==> config.mk <==
export PLATFORM = asap7
export DESIGN_NAME = lock_fsm
export DESIGN_NICKNAME = d
export VERILOG_FILES = /design/src/rtl/lock_fsm.sv
export SDC_FILE = /design/constraint.sdc
export NUM_CORES = 1
export LEC_CHECK = 0
export BUFFER_PORTS_ARGS = -buffer_cell BUFx2_ASAP7_75t_R
export CAP_MARGIN = 10
export CORE_ASPECT_RATIO = 1.4
export CORE_MARGIN = 1
export CORE_UTILIZATION = 50
export CORNER = WC
export CTS_CLUSTER_SIZE = 16
export DETAILED_ROUTE_END_ITERATION = 12
export PLACE_DENSITY = 0.71
export REMOVE_ABC_BUFFERS = 1
export SLEW_MARGIN = 20
export SYNTH_ARGS = -nofsm -noshare
export SYNTH_HDL_FRONTEND = slang
export SYNTH_SLANG_ARGS = --single-unit
==> constraint.sdc <==
# times in ps, capacitances in fF
create_clock -name clk -period 630 [get_ports clk]
set_input_delay 0 -clock clk [delete_from_list [all_inputs] [get_ports clk]]
set_output_delay 0 -clock clk [all_outputs]
set_load 5 [all_outputs]
==> src/rtl/lock_fsm.sv <==
// rtl/lock_fsm.sv - password lock controller with open timeout and wrong-entry alarm
module lock_fsm #(
    parameter logic [3:0]  PWD_INIT  = 4'h5,
    parameter logic [1:0]  MAX_ERR   = 2'd3,
    parameter logic [27:0] OPEN_CYC  = 28'd135_000_000,
    parameter logic [27:0] ALARM_CYC = 28'd81_000_000
) (
    input  logic       clk,
    input  logic       rst_n,
    input  logic [3:0] ctrl,
    input  logic       enter_trig,
    input  logic       init_trig,
    output logic [1:0] state,
    output logic       unlock,
    output logic       alarm,
    output logic [1:0] err_cnt
);

    typedef enum logic [1:0] {
        ST_LOCKED = 2'b00,
        ST_OPEN   = 2'b01,
        ST_ALARM  = 2'b10,
        ST_BAD    = 2'b11
    } state_t;

    localparam logic [27:0] OPEN_LAST  = OPEN_CYC - 28'd1;
    localparam logic [27:0] ALARM_LAST = ALARM_CYC - 28'd1;
    localparam logic [2:0]  ERR_LIMIT  = {1'b0, MAX_ERR};

    state_t      state_q, state_d;
    logic [1:0]  err_cnt_q, err_cnt_d;
    logic [3:0]  pwd_q, pwd_d;
    logic [27:0] tmr_q, tmr_d;
    logic [2:0]  err_inc;

    // Widened so the +1 never wraps before being compared with the limit.
    assign err_inc = {1'b0, err_cnt_q} + 3'd1;

    always_ff @(posedge clk or negedge rst_n) begin
        if (!rst_n) begin
            state_q   <= ST_LOCKED;
            err_cnt_q <= 2'd0;
            pwd_q     <= PWD_INIT;
            tmr_q     <= 28'd0;
        end else begin
            state_q   <= state_d;
            err_cnt_q <= err_cnt_d;
            pwd_q     <= pwd_d;
            tmr_q     <= tmr_d;
        end
    end

    always_comb begin
        state_d   = state_q;
        err_cnt_d = err_cnt_q;
        pwd_d     = pwd_q;
        tmr_d     = tmr_q;

        case (state_q)
            ST_LOCKED: begin
                tmr_d = 28'd0;
                // init_trig is a no-op here but still swallows a coincident enter.
                if (!init_trig && enter_trig) begin
                    if (ctrl == pwd_q) begin
                        state_d   = ST_OPEN;
                        err_cnt_d = 2'd0;
                    end else if (err_inc >= ERR_LIMIT) begin
                        state_d   = ST_ALARM;
                        err_cnt_d = MAX_ERR;
                    end else begin
                        err_cnt_d = err_inc[1:0];
                    end
                end
            end

            ST_OPEN: begin
                if (init_trig) begin
                    state_d = ST_LOCKED;
                    tmr_d   = 28'd0;
                end else if (enter_trig) begin
                    state_d = ST_LOCKED;
                    pwd_d   = ctrl;
                    tmr_d   = 28'd0;
                end else if (tmr_q >= OPEN_LAST) begin
                    state_d = ST_LOCKED;
                    tmr_d   = 28'd0;
                end else begin
                    tmr_d = tmr_q + 28'd1;
                end
            end

            ST_ALARM: begin
                // Keys are deliberately ignored until the alarm period runs out.
                if (tmr_q >= ALARM_LAST) begin
                    state_d   = ST_LOCKED;
                    err_cnt_d = 2'd0;
                    tmr_d     = 28'd0;
                end else begin
                    tmr_d = tmr_q + 28'd1;
                end
            end

            default: begin
                state_d   = ST_LOCKED;
                err_cnt_d = 2'd0;
                tmr_d     = 28'd0;
            end
        endcase
    end

    assign state   = state_q;
    assign unlock  = (state_q == ST_OPEN);
    assign alarm   = (state_q == ST_ALARM);
    assign err_cnt = err_cnt_q;

endmodule

==> impl_metrics.yaml, run 1 <==
setup_path:
  worstSetupPathType: "reg2reg"
  cp_max_fo: 11
  cp.required_ps: 680
  critPathCaptureType: "flop"
  r2r_setup_slack_ps: 68
  arrival_ps: 612
  crit_start: "tmr_q[1]$_DFF_PN0_"
  r2r_start: "tmr_q[1]$_DFF_PN0_"
  cp-start-kind: "flop"
yosys:
  syn_area_um2: 29.20
  postSynthCellCount: 193
  synth-main-ff-cell: "DFFASRHQNx1"
  ys_seq_area_share_pct: 46.73
  synth_cell_types: 32
  ys_ff_latch: 36
  avgSynthCellArea_um2: 0.1513
  ys_warn_count: 1
  synthArstFlopShare_pct: 100.0
finish:
  area_growth_pct: 18.77
  regArea_um2: 13.65
  n_antenna_cell: 0
  postLayoutCoreUtil_pct: 60.58
  fillers: 309
  final_nets: 266
  multi_input_area_um2: 13.88
  final_cells: 325
  mostFrequentLayoutCells: "40 x BUFx2, 36 x DFFASRHQNx1, 36 x TIEHIx1, 22 x NAND2x1, 19 x AND3x1"
  drive_gt1_share_pct: 32.82
  final_common_cell: "BUFx2"
timing:
  finalCritPeriodShare_pct: 89.24
  rsz0062_at_grt: "false"
  worst_pin_slew_ps: 141.4
  slew_viol_final: 0
  finalSetupTns_ps: 0
  finalCriticalPeriod_ps: 562.2
  fin_skew_ps: 8.221
  setup_viol: 0
  max_slew_margin_pct: 55.81
  final-hold-violation-count: 0
  hold-worst-slack_ps: 6.886
  fmax_ghz: 1.779
pwr:
  p_int_mw: 0.07590
  p_sw_share_pct: 37.62
  total_power_mw: 0.1222
  seq_power_share_pct: 40.5
  p_sw_mw: 0.04599
  powerDensity_nw_per_um2: 3524
  p_leak_nw: 338.1
  irDropWorstVdd_mv: 0.9262
  clock_power_share_pct: 23.9
  comb_power_share_pct: 35.7
clocking:
  cts-root-buf: "BUFx2"
  cts_tree: "built"
  clk_path_buf_depth: 2
  postCtsHoldBufs: 15
  clock_latency_ps: 77
  cts_htree_levels: 2
  clkSinkCount: 36
  cts_made_buffers: 5
  path_clk_slew_ps: 48
  post-cts-setup-buffers: 0
  ctsResizeCount: 0
global_routing:
  grt_start_max_net_pins: 19
  grt_pass1_vias: 1878
  grt_overflow_total: 0
  grtUsageTotal_pct: 6.890
  grt_pass1_wl_um: 822
floorplan:
  num_rows: 33
  start_util_pct: 51.01
  die_area_um2: 93.41
  io_pins: 14
  die-width_um: 8.459
  core_um2: 57.26
  die_h_um: 11.04
drt:
  first_iter_violations: 43
  ant_nets: 0
  postRouteWirelength_um: 502
  drt_pass1_iterations: 4
  avgViaCountPerCell: 6.194
  vias: 2013
  wl_per_cell_um: 1.545
  drc: 0
min_path:
  min-delay-start: "ctrl[2]"
  min_path_type: "in2reg"
place:
  dp_hpwl_um: 363.8
  io_buffers: 13
  gp_congestion: 0.5520
  dp.cells: 302
outcome:
  status: "complete, no violations"
job:
  drv_cap: 0
## area by class of cell
cell class,instances,area share [%]
flip-flops and latches,36,39.34
tie cells,36,4.540
clock buffers,8,1.976
repair buffers,34,7.188
multi-input cells,134,40.02
well taps,66,5.549
inverters,11,1.387
## logic make-up after synthesis
family,count (synthesis),synth area share [%]
AOI/OAI and AO/OA,32,12.88
buffers and inverters,22,5.592
DFF,36,46.73
other,1,0.1498
and+or+nand+nor,94,30.25
xor gates and xnor gates,8,4.393
## power groups by stage
stage	Sequential (mW)	Clock, mW	Combinational, mW
6_report	0.0494	0.0292	0.0436
3_3_place_gp	0.0503	0	0.0423
5_1_grt	0.0498	0.0311	0.0458
4_1_cts	0.0494	0.0296	0.0435
2_1_floorplan	0.0505	0	0.0313
3_5_place_dp	0.0506	0	0.0421
## path summary, 6_finish.rpt
check,endpoint,depth (start not counted)
setup / recovery,tmr_q[15]$_DFF_PN0_,6
hold / removal,pwd_q[2]$_DFFE_PN1P_,4
setup reg to reg,tmr_q[15]$_DFF_PN0_,6
hold reg to reg,tmr_q[4]$_DFF_PN0_,2
max in group asynchronous,pwd_q[0]$_DFFE_PN1P_,5
min in group asynchronous,tmr_q[12]$_DFF_PN0_,5
## state kept, by name, indices dropped and copies added (netlist names)
name	count
tmr_q	28
state	2
err_cnt	2
pwd_q	4
## synth_stat cells, types with 2 or more instances
master,number,area share [%]
AND2x2,8,2.4
AND3x1,19,5.7
AND3x2,2,0.70
AND4x1,4,1.4
AO21x1,5,1.5
AO221x1,2,1.0
AOI22x1,2,1.0
BUFx2,3,0.75
BUFx3,4,1.2
BUFx6f,4,2.0
DFFASRHQNx1,36,47
INVx1,11,1.6
NAND2x1,22,6.6
OA211x2,4,1.6
OA21x2,9,3.1
OAI21x1,7,2.8
OR2x2,6,1.8
OR3x1,11,3.3
OR4x1,9,3.1
OR4x2,3,1.2
OR5x1,5,2.0
XOR2x2,7,3.8
## critical path, cell delays in order, from the launching register on
cell and delay (ps):
DFFASRHQNx1 122, OR5x1 112, OR5x2 105, BUFx2 58
OR4x2 79, NAND2x1 18, OA211x2 41
## layer usage
metal | up-vias | GRT usage [%] | wire length, um
M1 | 782 | - | -
M2 | 1116 | 14.00 | 176
M3 | 105 | 15.48 | 280
M4 | 10 | 1.923 | 36
M5 | 0 | 1.962 | 8
M6 | 0 | 0 | 0
M7 | - | 0 | 0
## through the flow
step	setup WS, ps	area (um^2)
6_report	67.81	34.69
5_1_grt	54.00	34.69
4_1_cts	66.14	34.69
3_5_place_dp	73.62	32.91
3_3_place_gp	83.06	32.91
2_1_floorplan	58.65	29.58
Note: power is estimated with default switching activity, not from simulation.
==> inputs of run 2 (changes only) <==
CORE_ASPECT_RATIO = 0.6   (was 1.4)
==> run 2 against run 1 <==
Compared with the run above:
- global-route usage rose by 0.42 points
- sequential cell count did not move
- cell count fell by 6.8%
- die area rose by 0.61%
- setup slack got worse by 11 ps
==> impl_metrics.yaml, run 2 (synthesis results as in run 1) <==
outcome:
  status: "complete, no violations"
setup_path:
  arrival_ps: 623
  cp.required_ps: 679
  cp-start-kind: "flop"
  worstSetupPathType: "reg2reg"
  slowest_stage: "DFFASRHQNx1"
  cp_top_family: "simple AND/OR/NAND/NOR gates"
  cpPeakStageDelay_ps: 127
  cp_num_buf_inv: 1
  cp_max_fo: 10
  crit_chain: "OR5x1, OR5x2, BUFx2, OR4x2, NAND2x1, OA211x2"
  critPathCaptureType: "flop"
timing:
  finalCriticalPeriod_ps: 573.5
  max_slew_margin_pct: 30.55
  fmax_ghz: 1.744
  fin_skew_ps: 8.148
  finalSetupTns_ps: 0
  worst_pin_slew_ps: 222.3
  final-hold-violation-count: 0
  hold-worst-slack_ps: 5.235
  setup_viol: 0
  slew_viol_final: 0
  finalCritPeriodShare_pct: 91.03
  rsz0062_at_grt: "false"
floorplan:
  die_h_um: 7.920
  num_rows: 21
  die_area_um2: 93.98
  io_pins: 14
  start_util_pct: 52.41
  die-width_um: 11.87
  core_um2: 55.72
finish:
  regArea_um2: 13.65
  multi_input_area_um2: 13.88
  area_growth_pct: 17.07
  n_antenna_cell: 0
  final_common_cell: "BUFx2"
  final_cells: 303
  mostFrequentLayoutCells: "42 x BUFx2, 36 x DFFASRHQNx1, 36 x TIEHIx1, 22 x NAND2x1, 19 x AND3x1"
  drive_gt1_share_pct: 33.33
  fillers: 316
  largest_reg_flops: 28
  final_nets: 268
  top_register: "tmr_q"
  top_regs: "tmr_q x28, pwd_q x4"
clocking:
  cts_htree_levels: 2
  cts_made_buffers: 5
  cts_tree: "built"
  path_clk_slew_ps: 48
  ctsResizeCount: 0
  post-cts-setup-buffers: 0
  clock_latency_ps: 77
  postCtsHoldBufs: 17
  clk_path_buf_depth: 2
  clkSinkCount: 36
  cts-root-buf: "BUFx2"
pwr:
  comb_power_share_pct: 35.6
  clock_power_share_pct: 23.6
  irDropWorstVdd_mv: 1.581
  p_leak_nw: 342.6
  p_sw_mw: 0.04525
  p_int_mw: 0.07614
  p_sw_share_pct: 37.17
  powerDensity_nw_per_um2: 3561
  seq_power_share_pct: 40.8
place:
  dp.cells: 278
  gp_congestion: 0.5361
  io_buffers: 13
  dp_hpwl_um: 365.5
drt:
  postRouteWirelength_um: 505
  first_iter_violations: 71
  drc: 0
  vias: 2067
  avgViaCountPerCell: 6.822
  wl_per_cell_um: 1.667
  ant_nets: 0
  drt_pass1_iterations: 4
global_routing:
  grt_pass1_wl_um: 853
  grt_use_m3_pct: 12.44
  grt_use_m2_pct: 18.87
  grtUsageTotal_pct: 7.305
  busiest_layer: "M2"
  gr-usage-m4_pct: 2.779
  grt_pass1_vias: 1865
  grt_start_max_net_pins: 35
  grt_overflow_total: 0
job:
  drv_cap: 0
min_path:
  min_path_type: "in2reg"
==> run 2: layout make-up <==
cell class                      instances  share of cell area [%]
Multi-Input combinational cell        134                   40.60
Sequential cell                        36                   39.91
Timing Repair Buffer                   36                   7.889
Tie cell                               36                   4.606
Tap cell                               42                   3.582
Clock buffer                            8                   2.004
Inverter                               11                   1.407
==> run 2: worst paths after layout <==
path / from / endpoint / slack (ps) / depth (start not counted)
worst min register to register: tmr_q[4]$_DFF_PN0_ / tmr_q[4]$_DFF_PN0_ / 105 / 2
min in group asynchronous: rst_n / pwd_q[2]$_DFFE_PN1P_ / 13 / 6
worst max register to register: tmr_q[0]$_DFF_PN0_ / tmr_q[15]$_DFF_PN0_ / 57 / 6
max in group asynchronous: rst_n / tmr_q[4]$_DFF_PN0_ / 495 / 6
worst max-delay path: tmr_q[0]$_DFF_PN0_ / tmr_q[15]$_DFF_PN0_ / 57 / 6
worst min-delay path: init_trig / state[1]$_DFFE_PN0P_ / 5 / 5
==> run 2: power groups by stage <==
stage          Sequential [mW]  Clock [mW]  Combinational (mW)
6_report                0.0497      0.0288              0.0433
5_1_grt                 0.0501      0.0311              0.0456
4_1_cts                 0.0495      0.0294              0.0433
3_5_place_dp            0.0507           0              0.0420
3_3_place_gp            0.0504           0              0.0420
2_1_floorplan           0.0505           0              0.0313
==> run 2: stage by stage <==
stage | total power, mW | instance area [um^2] | setup WS (ps) | util (%)
global placement | 0.09239 | 32.27 | 71.17 | 57.90
finish | 0.1217 | 34.19 | 56.52 | 61.36
detailed placement | 0.09266 | 32.27 | 64.26 | 57.90
global route | 0.1268 | 34.19 | 43.58 | 61.36
CTS | 0.1223 | 34.19 | 58.31 | 61.36
floorplan | 0.08186 | 29.58 | 58.65 | -
==> run 2: worst reg2reg max path, stage by stage, from the launching register on <==
cell	delay, ps
DFFASRHQNx1	127
OR5x1	106
OR5x2	123
BUFx2	56
OR4x2	76
NAND2x1	18
OA211x2	41
==> run 2: layer usage <==
| metal | share of wire [%] | wire (um) | vias up |
|---|---|---|---|
| M3 | 42 | 213 | 145 |
| M6 | 0 | 0 | 0 |
| M4 | 11 | 55 | 22 |
| M7 | 0 | 0 | - |
| M1 | - | - | 786 |
| M2 | 44 | 222 | 1114 |
| M5 | 2.6 | 13 | 0 |
==> inputs of run 3 (changes only) <==
REMOVE_ABC_BUFFERS = unset   (was 1)
==> run 3 against run 2 <==
Compared with the run above:
- non-clock buffer count rose by 3
- critical endpoint unchanged
- largest power group unchanged
- design area rose by 0.47%
- critical path type unchanged
- critical path depth unchanged
- highest routed layer unchanged
==> impl_metrics.yaml, run 3 (synthesis results as in run 1) <==
clocking:
  cts_made_buffers: 5
  clk_path_buf_depth: 2
  cts_htree_levels: 2
  ctsResizeCount: 0
  clkSinkCount: 36
  cts_tree: "built"
  post-cts-setup-buffers: 0
  path_clk_slew_ps: 54
  postCtsHoldBufs: 16
  cts-root-buf: "BUFx2"
  clock_latency_ps: 79
setup_path:
  cp_top_family: "simple AND/OR/NAND/NOR gates"
  critPathCaptureType: "flop"
  cpPeakStageDelay_ps: 121
  slowest_stage: "DFFASRHQNx1"
  cp.required_ps: 683
  worstSetupPathType: "reg2reg"
  cp_max_fo: 11
  arrival_ps: 618
  crit_chain: "OR5x1, OR5x2, BUFx2, OR4x2, NAND2x1, OA211x2"
  cp_num_buf_inv: 1
  cp-start-kind: "flop"
floorplan:
  start_util_pct: 52.41
  core_um2: 55.72
  die_h_um: 7.920
  num_rows: 21
  die_area_um2: 93.98
  io_pins: 14
  die-width_um: 11.87
timing:
  finalCriticalPeriod_ps: 565.4
  rsz0062_at_grt: "false"
  fin_skew_ps: 8.808
  finalCritPeriodShare_pct: 89.75
  slew_viol_final: 0
  worst_pin_slew_ps: 140.2
  finalWorstSetupSlack_ps: 64.60
  setup_viol: 0
  fmax_ghz: 1.769
  finalSetupTns_ps: 0
  max_slew_margin_pct: 56.18
  final-hold-violation-count: 0
min_path:
  min_path_type: "in2reg"
drt:
  first_iter_violations: 32
  wl_per_cell_um: 1.739
  drc: 0
  dr_wl_m4_um: 55
  m3_length_um: 217
  drt_pass1_iterations: 3
  drt-m2-wl_um: 243
  vias: 2054
  avgViaCountPerCell: 6.712
  ant_nets: 0
  postRouteWirelength_um: 532
finish:
  top_register: "tmr_q"
  mostFrequentLayoutCells: "45 x BUFx2, 36 x DFFASRHQNx1, 36 x TIEHIx1, 22 x NAND2x1, 19 x AND3x1"
  fillers: 302
  largest_reg_flops: 28
  multi_input_area_um2: 13.88
  regArea_um2: 13.65
  n_antenna_cell: 0
  area_growth_pct: 17.62
  drive_gt1_share_pct: 34.09
  postLayoutCoreUtil_pct: 61.64
  top_regs: "tmr_q x28, pwd_q x4"
  final_common_cell: "BUFx2"
  final_nets: 271
outcome:
  status: "complete, no violations"
place:
  gp_congestion: 0.5214
  dp_hpwl_um: 395.2
  dp_slack_ps: 73.79
  io_buffers: 13
pwr:
  irDropWorstVdd_mv: 1.601
  powerDensity_nw_per_um2: 3588
  p_leak_nw: 342.8
global_routing:
  grt_overflow_total: 0
  grt_use_m3_pct: 11.98
  busiest_layer: "M2"
  grt_pass1_wl_um: 874
  grtUsageTotal_pct: 7.519
  grt_pass1_vias: 1836
  gr-usage-m4_pct: 2.301
  grt_use_m2_pct: 20.43
  grt_start_max_net_pins: 21
job:
  drv_cap: 0
==> run 3: worst paths after layout <==
kind,startpoint,to,slack [ps],cells after the start
min in group asynchronous,rst_n,tmr_q[5]$_DFF_PN0_,16,5
setup reg to reg,tmr_q[1]$_DFF_PN0_,tmr_q[15]$_DFF_PN0_,65,6
setup / recovery,tmr_q[1]$_DFF_PN0_,tmr_q[15]$_DFF_PN0_,65,6
hold reg to reg,err_cnt[1]$_DFFE_PN0P_,err_cnt[1]$_DFFE_PN0P_,102,1
max in group asynchronous,rst_n,pwd_q[0]$_DFFE_PN1P_,523,5
hold / removal,ctrl[2],pwd_q[2]$_DFFE_PN1P_,3,4
==> run 3: worst register-to-register path, delay by kind of cell (launching register included) <==
kind / cells / stage delay (ps)
buffers and inverters: 1 / 60
AO/OA/AOI/OAI: 1 / 41
flip-flops: 1 / 121
AND/OR/NAND/NOR: 4 / 318
==> run 3: final cells by class <==
type                    instances  share of cell area, %
multi-input cells             134                  40.41
flip-flops and latches         36                  39.73
repair buffers                 39                  8.277
tie cells                      36                  4.584
well taps                      42                  3.565
clock buffers                   7                  1.783
inverters                      11                  1.401
clock inverters                 1                 0.2547
==> run 3: through the flow <==
step / cells / area [um^2] / total power [mW] / hold WS [ps]
3_5_place_dp: 279 / 32.27 / 0.09302 / 32.27
6_report: 306 / 34.35 / 0.1232 / 2.964
5_1_grt: 306 / 34.35 / 0.1277 / 0.6120
4_1_cts: 303 / 34.13 / 0.1236 / 0.4518
3_3_place_gp: 279 / 32.27 / 0.09274 / 31.55
2_1_floorplan: 228 / 30.73 / 0.08579 / -42.84
==> run 3: routing by layer <==
layer  vias up  share of wire, %
M4          19                10
M3         120                41
M5           0               3.0
M6           0                 0
M7           -                 0
M2        1123                46
M1         792                 -
==> run 3: power by group <==
part	switching, mW	leakage, nW	internal (mW)	total, mW
logic	0.0237	259	0.0201	0.0441
registers	0.00583	73.2	0.0434	0.0493
clock network	0.0175	10.4	0.0124	0.0298
total	0.0470	343	0.0758	0.123
